### src/rtl/exclusive_max_unit.sv
`default_nettype none
// ============================================================================
//  Module   : exclusive_max_unit
//  Brief    : Race-logic exclusive-max gate. It emits one PULSE_WIDTH pulse at
//             the later of two input events, and only when the events fall in
//             distinct cycles of the gamma window.
//             Optional macro FALLING_EDGE_EN: inputs idle high and the event
//             is a 1->0 transition.
//  Revision : 1.0  initial release
// ============================================================================
module exclusive_max_unit #(
   parameter int PULSE_WIDTH       = 8,
   parameter int GAMMA_CYCLE_WIDTH = 16
) (
   input  logic aclk,
   input  logic grst_n,
   input  logic rst,
   input  logic a,
   input  logic b,
   output logic q
);

`ifdef FALLING_EDGE_EN
   localparam logic c_idle = 1'b1;
`else
   localparam logic c_idle = 1'b0;
`endif
   localparam logic c_act = ~c_idle;

   localparam int c_idx_w = $clog2(GAMMA_CYCLE_WIDTH + 1);
   localparam int c_cnt_w = (PULSE_WIDTH > 1) ? $clog2(PULSE_WIDTH) : 1;
   localparam logic [c_idx_w-1:0] c_idx_max  = c_idx_w'(GAMMA_CYCLE_WIDTH);
   localparam logic [c_cnt_w-1:0] c_cnt_load = c_cnt_w'(PULSE_WIDTH - 1);

   logic [c_idx_w-1:0] r_idx;
   logic [c_cnt_w-1:0] r_cnt;
   logic               r_a_d;
   logic               r_b_d;
   logic               r_a_seen;
   logic               r_b_seen;
   logic               r_tie;
   logic               r_done;
   logic               r_q;

   logic w_in_win;
   logic w_ev_a;
   logic w_ev_b;
   logic w_tie;
   logic w_fire;

   // The index saturates at the window size, so this also masks late events.
   assign w_in_win = (r_idx < c_idx_max);
   assign w_ev_a   = w_in_win && (a == c_act) && (r_a_d == c_idle) && !r_a_seen;
   assign w_ev_b   = w_in_win && (b == c_act) && (r_b_d == c_idle) && !r_b_seen;
   assign w_tie    = w_ev_a && w_ev_b && !r_a_seen && !r_b_seen;
   assign w_fire   = ((w_ev_a && r_b_seen) || (w_ev_b && r_a_seen)) && !r_tie && !r_done;

   assign q = r_q;

   always_ff @(posedge aclk or negedge grst_n) begin
      if (!grst_n) begin
         r_idx    <= '0;
         r_cnt    <= '0;
         r_a_d    <= c_idle;
         r_b_d    <= c_idle;
         r_a_seen <= 1'b0;
         r_b_seen <= 1'b0;
         r_tie    <= 1'b0;
         r_done   <= 1'b0;
         r_q      <= 1'b0;
      end else if (rst) begin
         r_idx    <= '0;
         r_cnt    <= '0;
         r_a_d    <= c_idle;
         r_b_d    <= c_idle;
         r_a_seen <= 1'b0;
         r_b_seen <= 1'b0;
         r_tie    <= 1'b0;
         r_done   <= 1'b0;
         r_q      <= 1'b0;
      end else begin
         if (r_idx != c_idx_max) begin
            r_idx <= r_idx + c_idx_w'(1);
         end
         r_a_d <= a;
         r_b_d <= b;
         if (w_ev_a) begin
            r_a_seen <= 1'b1;
         end
         if (w_ev_b) begin
            r_b_seen <= 1'b1;
         end
         if (w_tie) begin
            r_tie <= 1'b1;
         end
         // The fire edge counts as the first pulse cycle; the counter covers the rest.
         if (w_fire) begin
            r_q    <= 1'b1;
            r_cnt  <= c_cnt_load;
            r_done <= 1'b1;
         end else if (r_q) begin
            if (r_cnt == '0) begin
               r_q <= 1'b0;
            end else begin
               r_cnt <= r_cnt - c_cnt_w'(1);
            end
         end
      end
   end

endmodule
`default_nettype wire

### config.mk
export PLATFORM = asap7
export DESIGN_NAME = exclusive_max_unit
export DESIGN_NICKNAME = d
export VERILOG_FILES = /design/src/rtl/exclusive_max_unit.sv
export SDC_FILE = /design/constraint.sdc
export NUM_CORES = 1
export LEC_CHECK = 0
export BUFFER_PORTS_ARGS = -buffer_cell BUFx2_ASAP7_75t_R
export CELL_PAD_IN_SITES_DETAIL_PLACEMENT = 2
export CELL_PAD_IN_SITES_GLOBAL_PLACEMENT = 2
export CORE_UTILIZATION = 35
export CORNER = TC
export DETAILED_ROUTE_END_ITERATION = 6
export PLACE_DENSITY = 0.73
export SLEW_MARGIN = 0
export SYNTH_ARGS = -nofsm -noshare
export SYNTH_HDL_FRONTEND = slang
export SYNTH_SLANG_ARGS = --single-unit
### constraint.sdc
# times in ps, capacitances in fF
create_clock -name aclk -period 251 [get_ports aclk]
set_input_delay 62.75 -clock aclk [delete_from_list [all_inputs] [get_ports aclk]]
set_output_delay 62.75 -clock aclk [all_outputs]
set_load 5 [all_outputs]
* Yosys cells after proc, flatten, opt, wreduce, memory -nomap -nowiden
Index checks and enable logic that the tools add are counted.
** Storage, ports and cells
- Flip-flop bits (word level) :: 15
- Input port bits :: 5
** Cells by class
- Add/subtract/negate cells :: 2
- Order comparisons :: 1
- Equality and inequality tests :: 2
- Multiplexer cells :: 20
- Bitwise gates (word level) :: 2
- Reductions and logical operators :: 26
** Operators by type and width (number)
- $mux 1 :: 14
- $logic_and 1x1->1 :: 13
- $mux 3 :: 4
- $mux 5 :: 2
- $reduce_bool 2->1 :: 5
- $add 5x1->5 const B :: 1
- $lt 5x5->1 const B :: 1
- $ne 5x5->1 const B :: 1
- $logic_not 1->1 :: 4
- $logic_not 3->1 :: 1
- $ne 3x3->1 const B :: 1
- $reduce_bool 3->1 :: 1
- $sub 3x1->3 const B :: 1
- $not 1->1 :: 2
- $reduce_and 2->1 :: 1
- $logic_or 1x1->1 :: 1

* Longest topological paths before layout
Gate-level depths: netlist (run 1).
- Depth after elaboration :: 10
- Gate-level depth with buffers :: 4
- Mapped depth without buffers :: 4

* Worst setup path before layout (run 1)
No wires, ideal clock.
- Path type :: register to register
- From :: reg r_idx[4]
- To :: reg r_done
- Library setup time :: 26.7 ps
- Arrival time :: 186.5 ps
- Data required time :: 224.3 ps
- Path slack :: 37.8 ps
- Stages on the path, launching flop included :: 5
- Path buffers :: 0
- Clock period less this slack :: 213.2 ps
- Cells stage by stage :: DFFASRHQNx1 > AND4x2 > AND4x2 > NOR2x2 > AOI21x1
** On the way
- Cells in the longest elaborated chain, start to end :: 9
- Elaborated cells on any way between the ends :: 13
- Those cells by class :: order compare: 1; reduce/logical: 12
** RTL lines
- start: declaration :: RTL line 35 : logic [c_idx_w-1:0] r_idx;
- start signal: assignment :: RTL line 83 : r_idx <= r_idx + c_idx_w'(1);
- $lt 5x5->1 (*) :: RTL line 52 : assign w_in_win = (r_idx < c_idx_max);
- $logic_and 1x1->1, on equally long branches (3 in a row) :: RTL line 53, 54
- $logic_and 1x1->1 :: RTL line 56 : assign w_fire = ((w_ev_a && r_b_seen) || (w_ev_b && r_a_seen)) && !r_tie && !r_done;
- $logic_or 1x1->1 (*) :: RTL line 56
- $logic_and 1x1->1 (*) (2 in a row) :: RTL line 56
- $reduce_bool 2->1 (no source line) (*)
- end signal: assignment :: RTL line 69 : r_done <= 1'b0;
- end signal: assignment :: RTL line 79 : r_done <= 1'b0;
- end signal: assignment :: RTL line 100 : r_done <= 1'b1;
- end: declaration :: RTL line 42 : logic r_done;
Mark *: on every way between the ends. The rest lies on a longest branch, timed or not.
A chain may end at the register's enable or synchronous reset.

* Worst setup path in the final report (run 1)
- From :: reg r_q, in the netlist q
- To :: out q
** RTL lines
- start: declaration :: RTL line 43 : logic r_q;
- start signal: assignment :: RTL line 70 : r_q <= 1'b0;
- start signal: assignment :: RTL line 80 : r_q <= 1'b0;
- start signal: assignment :: RTL line 98 : r_q <= 1'b1;
- end: declaration :: RTL line 20 : output logic q
No word-level cell between the ends.

==> results of run 1 <==
==> kinds of logic (layout without fill, tap and decap cells) <==
logic type             Yosys count  after routing  synth area share, %
buffers and inverters           10             19                 4.64
AO/OA/AOI/OAI                   14             14                 14.9
other                            1             15                0.435
XOR/XNOR                         2              2                 3.19
flip-flops                      15             15                 56.5
AND/OR/NAND/NOR                 21             21                 20.3
==> synth_stat cells <==
cell / number
AND4x1: 1
BUFx2: 1
OR4x1: 1
TIEHIx1: 1
DFFASRHQNx1: 15
NAND2x1: 1
AND3x1: 2
XOR2x2: 2
NOR2x2: 1
OR3x1: 4
AOI21x1: 6
OAI21x1: 2
OA21x2: 3
AND4x2: 4
INVx1: 9
AO21x1: 3
AND2x2: 7
==> through the flow <==
stage | std cells | power, W | instance area [sq um] | hold slack, ps | util (%)
2_1_floorplan | 77 | 0.0000747 | 10.7 | 41.6 | -
3_3_place_gp | 120 | 0.0000788 | 12.2 | 61.1 | 44.8
3_5_place_dp | 120 | 0.0000796 | 12.2 | 62.1 | 44.8
4_1_cts | 124 | 0.000118 | 12.5 | 19.8 | 45.9
5_1_grt | 124 | 0.000121 | 12.5 | 18.4 | 45.9
6_report | 124 | 0.000116 | 12.5 | 19.5 | 45.9
==> worst register-to-register path: stages (launching register included) <==
cell and delay (ps):
DFFASRHQNx1 69, AND4x2 45, AND4x2 41, NOR2x2 22, AOI21x1 15
==> layout make-up <==
type | count | area, sq um
inverter | 9 | 0.394
tap | 38 | 1.11
multi-input combinational | 37 | 3.86
clock buffer | 4 | 0.292
tie | 15 | 0.656
timing repair buffer | 6 | 0.452
sequential | 15 | 5.69
fill | 186 | 14.7
==> flip-flops by register name, indices dropped and copies added, names as in the netlist <==
register  count
r_idx         5
r_cnt         3
q             1
r_a_d         1
r_a_seen      1
r_b_d         1
r_b_seen      1
r_done        1
r_tie         1
==> metal layers <==
| metal | routed length [um] | track usage (%) | up-vias |
|---|---|---|---|
| M1 | - | - | 240 |
| M5 | 9 | 2.80 | 0 |
| M6 | 0 | 0 | 0 |
| M4 | 7 | 1.37 | 10 |
| M3 | 98 | 10.7 | 14 |
| M2 | 70 | 9.49 | 370 |
| M7 | 0 | 0 | - |
==> power by group <==
| part | internal, W | total, W | leakage, nW | switching [W] |
|---|---|---|---|---|
| Combinational | 0.0000102 | 0.0000222 | 4.85 | 0.0000120 |
| Clock | 0.0000162 | 0.0000383 | 0.273 | 0.0000221 |
| Sequential | 0.0000512 | 0.0000559 | 2.28 | 0.00000463 |
==> worst min-delay path by stage <==
stage | start | to | depth (start not counted)
after floorplan | grst_n | q | 0
after global placement | r_tie | r_tie | 1
after detailed placement | r_tie | r_tie | 1
after CTS | grst_n | r_done | 1
after global routing | grst_n | r_a_seen | 1
final | grst_n | r_a_seen | 1
==> results.yml, run 1 <==
timing:
  rsz0062_at_grt: "false"
  fmax_ghz: 4.15
  slew_headroom_pct: 79.8
  tightest_slew_ps: 64.6
  setup_viol: 0
  tns_ps: 0
  timing.final.crit_share_pct: 96.0
  finalWorstSetupSlack_ps: 10.1
  skew_ps: 3.11
  finalHoldViolCount: 0
  final_max_slew_viol_count: 0
  fin_crit_ps: 241
logic_synthesis:
  synth_area_leader_cell: "DFFASRHQNx1"
  yosysUniqueCellTypes: 17
  yosys_warnings: 1
  syn_inst: 63
  synth.avg_cell_area_sq_um: 0.160
  synth_area_leaders: "DFFASRHQNx1, AOI21x1, AND2x2, AND4x2, INVx1"
  netlist.area_leader.share_pct: 56.5
  seq_area_frac_synth_pct: 56.5
  ys_ff_latch: 15
  syn-cell-area_sq_um: 10.1
clock_tree:
  clock_latency_ps: 43
  postCtsSetupBuffers: 0
  cts_tree: "done"
  clk_pin_slew_ps: 27
  cts.repair.resized: 0
  htreeDepth: 1
  cts_buffers: 3
  cts_sinks: 15
  root_buffer: "BUFx2"
  cts.hold.buffers_added: 0
  clk_path_buf_depth: 2
detailed_routing:
  wl_um: 185
  antenna_left: 0
  vias_per_cell: 5.11
  dr_total_vias: 634
  drcViolationCount: 0
  first_iter_violations: 4
  drt_first_pass_iters: 2
  wl_per_cell_um: 1.49
critical_path:
  reg2reg_slack_ps: 42
  ff2ff_path_depth: 4
  path_class: "flip-flop to output port"
  worstSetupEndpointType: "output port"
  crit_chain: "INVx1, BUFx2"
  critPathArrivalTime_ps: 178
  critPathRequiredTime_ps: 188
  cp_slowest_cell: "DFFASRHQNx1"
  cp-startpoint: "q"
  cp_num_cells: 2
  cp_top_family: "flip-flops"
  cp-start-kind: "flip-flop"
  worstPathBufferInverterCount: 2
  endpoint: "q"
  r2r-end: "r_done"
  critical_path.max_fanout: 4
  max_stage_delay_ps: 74
  r2r_start: "r_idx[4]"
placed_design:
  post-dp-hpwl_um: 142
  place_congestion: 0.478
  io_buffers: 5
  place_ws_ps: 25.9
pwr:
  p_leak_nw: 7.40
  ir_drop_v: 0.00262
  p_per_area_nw_per_um2: 9340
finish:
  syn2layout_area_growth_pct: 23.8
  fin_nets: 92
  diodes: 0
  drive_gt1_share_pct: 31.4
  layout_common_cells: "DFFASRHQNx1, TIEHIx1, INVx1, BUFx2, AND2x2"
grt:
  grt_pass1_vias: 677
  grt_max_degree: 16
  overflow: 0
  grt_pass1_wl_um: 312
  grt_util_all_layers_pct: 4.98
floorplan:
  num_rows: 19
  die_w_um: 7.36
  die_h_um: 7.36
  pin_count: 6
  start_util_pct: 37.1
  dieArea_sq_um: 54.2
  core_sq_um: 27.1
status:
  status: "completed"
job:
  drv_cap: 0
worst_hold_path:
  worst_hold_path_type: "primary input to asynchronous set/reset pin"
Note: power is estimated with default switching activity, not from simulation.
==> run 2: changes to the inputs <==
CORE_UTILIZATION = 40   (was 35)
CTS_CLUSTER_SIZE = 8   (was default)
PLACE_DENSITY = 0.8   (was 0.73)
REMOVE_ABC_BUFFERS = 1   (was default)
==> run 2 against run 1 <==
Critical path depth stayed put. Flip-flop and latch count stayed put. Wire length is 8.6% lower. Count of clock-buffer cells in the layout stayed put. Die area is 9.2% lower. Clock power is 34% higher. Fmax is 1.1% higher. Non-clock buffer count stayed put. Total power is 11% higher. Critical endpoint unchanged.
==> results.yml, run 2 (synthesis gave the netlist of run 1 again) <==
finish:
  stdcell_count: 122
  fin_area_sq_um: 12.5
  layout_common_cells: "DFFASRHQNx1, TIEHIx1, INVx1"
  top_regs: "r_idx: 5 flops, r_cnt: 3 flops"
  largest_register_ffs: 5
  drive_gt1_share_pct: 31.4
  largest-register: "r_idx"
  fin_nets: 92
  diodes: 0
  syn2layout_area_growth_pct: 24.5
critical_path:
  critPathRequiredTime_ps: 188
  critPathArrivalTime_ps: 175
  critical_path.max_fanout: 4
  path_class: "flip-flop to output port"
  cp-start-kind: "flip-flop"
  worstSetupEndpointType: "output port"
timing:
  finalWorstSetupSlack_ps: 12.8
  skew_ps: 3.47
  fmax_ghz: 4.20
  fin_crit_ps: 238
  tns_ps: 0
  tightest_slew_ps: 65.9
  slew_headroom_pct: 79.4
  timing.final.crit_share_pct: 94.9
  final_max_slew_viol_count: 0
  whs_ps: 18.6
  setup_viol: 0
  finalHoldViolCount: 0
  rsz0062_at_grt: "false"
placed_design:
  io_buffers: 5
  place_ws_ps: 27.7
  placed_cells: 118
  postPlaceCellArea_sq_um: 12.1
  place_congestion: 0.481
  post-dp-hpwl_um: 137
clock_tree:
  clock_latency_ps: 43
  htreeDepth: 1
  root_buffer: "BUFx2"
  cts_sinks: 15
  cts.repair.resized: 0
  cts.hold.buffers_added: 0
  cts_buffers: 3
  postCtsSetupBuffers: 0
  clk_path_buf_depth: 2
  clk_pin_slew_ps: 28
  cts_tree: "done"
detailed_routing:
  drt_first_pass_iters: 2
  dr_total_vias: 623
  wl_um: 169
  drcViolationCount: 0
  vias_per_cell: 5.11
  first_iter_violations: 9
  antenna_left: 0
  wl_per_cell_um: 1.39
worst_hold_path:
  worst_hold_path_type: "primary input to asynchronous set/reset pin"
floorplan:
  dieArea_sq_um: 49.2
  num_rows: 18
  pin_count: 6
  die_w_um: 7.02
  start_util_pct: 41.7
  core_sq_um: 24.1
  die_h_um: 7.02
grt:
  grt_pass1_vias: 646
  grt_pass1_wl_um: 290
  grt_util_all_layers_pct: 4.63
  overflow: 0
  grt_max_degree: 16
pwr:
  p_leak_nw: 7.64
  ir_drop_v: 0.00460
  p_per_area_nw_per_um2: 10300
job:
  drv_cap: 0
status:
  status: "completed"
-- run 2: final timing paths --
path / from / end / slack, ps / cells past startpoint
max: q / q / 13 / 2
min: grst_n / r_a_d / 19 / 1
max reg2reg: r_idx[4] / r_done / 38 / 4
min reg2reg: r_done / r_done / 62 / 1
max in group asynchronous: grst_n / r_cnt[2] / 210 / 1
min in group aclk: a / r_a_d / 36 / 2
-- run 2: worst max-delay path, cell delays in order, from the launching register on --
cell	delay, ps
DFFASRHQNx1	73
INVx1	26
BUFx2	33
-- run 2: cell type report --
class | instances | area, sq um
fillers | 173 | 11.6
clock buffers | 4 | 0.423
inverters | 9 | 0.394
flip-flops and latches | 15 | 5.69
well taps | 36 | 1.05
multi-input cells | 37 | 3.86
tie cells | 15 | 0.656
repair buffers | 6 | 0.452
-- run 2: layer usage --
| layer | wire length [um] | track usage, % | vias to the layer above |
|---|---|---|---|
| M1 | - | - | 240 |
| M2 | 70 | 9.72 | 361 |
| M3 | 87 | 9.63 | 16 |
| M4 | 5 | 1.68 | 6 |
| M5 | 5 | 1.64 | 0 |
| M6 | 0 | 0 | 0 |
| M7 | 0 | 0 | - |
-- run 2: where the power goes --
group          internal, W  switching (W)   total, W  leakage (nW)
combinational    0.0000102      0.0000120  0.0000221          4.85
clock            0.0000289      0.0000226  0.0000515         0.512
sequential       0.0000512     0.00000456  0.0000558          2.28
total            0.0000903      0.0000391   0.000129          7.64
-- run 2: stage by stage --
stage / util (%) / total power [W]
floorplan: - / 0.0000738
global placement: 50.1 / 0.0000789
detailed placement: 50.1 / 0.0000793
CTS: 51.9 / 0.000130
global route: 51.9 / 0.000134
finish: 51.9 / 0.000129
==> run 3: changes to the inputs <==
==> constraint.sdc (replaced) <==
# times in ps, capacitances in fF
create_clock -name aclk -period 251 [get_ports aclk]
set_input_delay 75.3 -clock aclk [delete_from_list [all_inputs] [get_ports aclk]]
set_output_delay 75.3 -clock aclk [all_outputs]
set_load 5 [all_outputs]
==> run 3 against run 2 <==
Clock power down 24%. Global-route usage up 0.53 points. Utilization down 0.18 points. Worst hold slack better by 13 ps. Sequential power about the same. Die area unchanged. Fmax down 2.0%. Cell count up 0.82%. Critical path type unchanged.
==> results.yml, run 3 (synthesis gave the netlist of run 1 again) <==
critical_path:
  r2r_start: "r_idx[4]"
  cp-start-kind: "flip-flop"
  critical_path.max_fanout: 4
  r2r-end: "q"
  cp-startpoint: "q"
  worstSetupEndpointType: "output port"
  path_class: "flip-flop to output port"
  reg2reg_slack_ps: 38
  critPathArrivalTime_ps: 168
  endpoint: "q"
  ff2ff_path_depth: 4
  critPathRequiredTime_ps: 176
pwr:
  share_comb_of_total_power_pct: 19.5
  ir_drop_v: 0.00264
  p_int_w: 0.0000779
  switching_share_pct: 33.6
  power_w: 0.000117
  p_per_area_nw_per_um2: 9410
  clock_power_share_pct: 33.1
  pwr-share-seq_pct: 47.4
  p_sw_w: 0.0000395
  p_leak_nw: 7.59
finish:
  drive_gt1_share_pct: 32.2
  largest-register: "r_idx"
  syn2layout_area_growth_pct: 24.1
  final_core_util_pct: 51.7
  top_regs: "r_idx: 5 flops, r_cnt: 3 flops"
  fin_nets: 93
  fin_area_sq_um: 12.5
  layout_common_cells: "DFFASRHQNx1, TIEHIx1, INVx1, BUFx2, AND2x2"
  diodes: 0
  largest_register_ffs: 5
placed_design:
  postPlaceCellArea_sq_um: 12.1
  place_congestion: 0.481
  place_ws_ps: 14.9
  io_buffers: 5
  post-dp-hpwl_um: 130
detailed_routing:
  vias_per_cell: 5.27
  wl_m3_um: 93
  wl_m4_um: 8
  drt_first_pass_iters: 2
  wl_um: 183
  dr_total_vias: 648
  first_iter_violations: 16
  drcViolationCount: 0
  wl_per_cell_um: 1.49
  m2Wirelength_um: 73
  antenna_left: 0
worst_hold_path:
  worst_hold_path_type: "primary input to asynchronous set/reset pin"
clock_tree:
  clock_latency_ps: 44
  cts_tree: "done"
  postCtsSetupBuffers: 1
  cts.hold.buffers_added: 0
  cts_buffers: 3
  clk_path_buf_depth: 2
  htreeDepth: 1
  cts_sinks: 15
  clk_pin_slew_ps: 28
  root_buffer: "BUFx2"
  cts.repair.resized: 0
floorplan:
  dieArea_sq_um: 49.2
  num_rows: 18
  pin_count: 6
  core_sq_um: 24.1
  die_w_um: 7.02
  start_util_pct: 41.7
  die_h_um: 7.02
timing:
  finalHoldViolCount: 0
  fmax_ghz: 4.11
  tns_ps: 0
  timing.final.crit_share_pct: 96.9
  finalWorstSetupSlack_ps: 7.83
  slew_headroom_pct: 79.8
  setup_viol: 0
  fin_crit_ps: 243
  final_max_slew_viol_count: 0
  rsz0062_at_grt: "false"
  tightest_slew_ps: 64.7
  skew_ps: 3.32
grt:
  overflow: 0
  grt_max_degree: 16
  grt_util_all_layers_pct: 5.17
  grt_pass1_vias: 651
  grt_pass1_wl_um: 306
job:
  drv_cap: 0
status:
  status: "completed"
## run 3: final cells by class
cell class	instances	area [sq um]
sequential	15	5.69
clock buffer	4	0.292
tie	15	0.656
timing repair buffer	7	0.539
fill	157	11.7
multi-input combinational	37	3.86
inverter	9	0.394
tap	36	1.05
## run 3: power groups by stage
stage                     registers (W)  logic [W]  clock network [W]
after floorplan               0.0000566  0.0000172                  0
after global placement        0.0000571  0.0000218                  0
after detailed placement      0.0000572  0.0000221                  0
after CTS                     0.0000557  0.0000229          0.0000387
after global routing          0.0000560  0.0000242          0.0000418
final                         0.0000557  0.0000228          0.0000389
## run 3: worst max-delay path: stages, from the launching register on
cell	delay [ps]
DFFASRHQNx1	67
INVx1	23
BUFx2	33
## run 3: metrics by stage
stage / hold slack [ps] / cells
2_1_floorplan: 54.1 / 76
3_3_place_gp: 61.1 / 118
3_5_place_dp: 63.7 / 118
4_1_cts: 32.3 / 123
5_1_grt: 30.4 / 123
6_report: 31.2 / 123
## run 3: worst min path at each step
stage                   to  slack (ps)  cells past startpoint
detailed placement   r_tie          64                      1
CTS                 r_done          32                      1
finish              r_done          31                      1
floorplan                q          54                      0
global placement     r_tie          61                      1
global route        r_done          30                      1
## run 3: layer usage
| metal | vias up | GRT usage [%] | share of wire [%] |
|---|---|---|---|
| M2 | 369 | 10.5 | 40 |
| M3 | 27 | 10.1 | 51 |
| M6 | 0 | 0 | 0 |
| M1 | 242 | - | - |
| M7 | - | 0 | 0 |
| M4 | 10 | 2.19 | 4.4 |
| M5 | 0 | 2.67 | 4.4 |
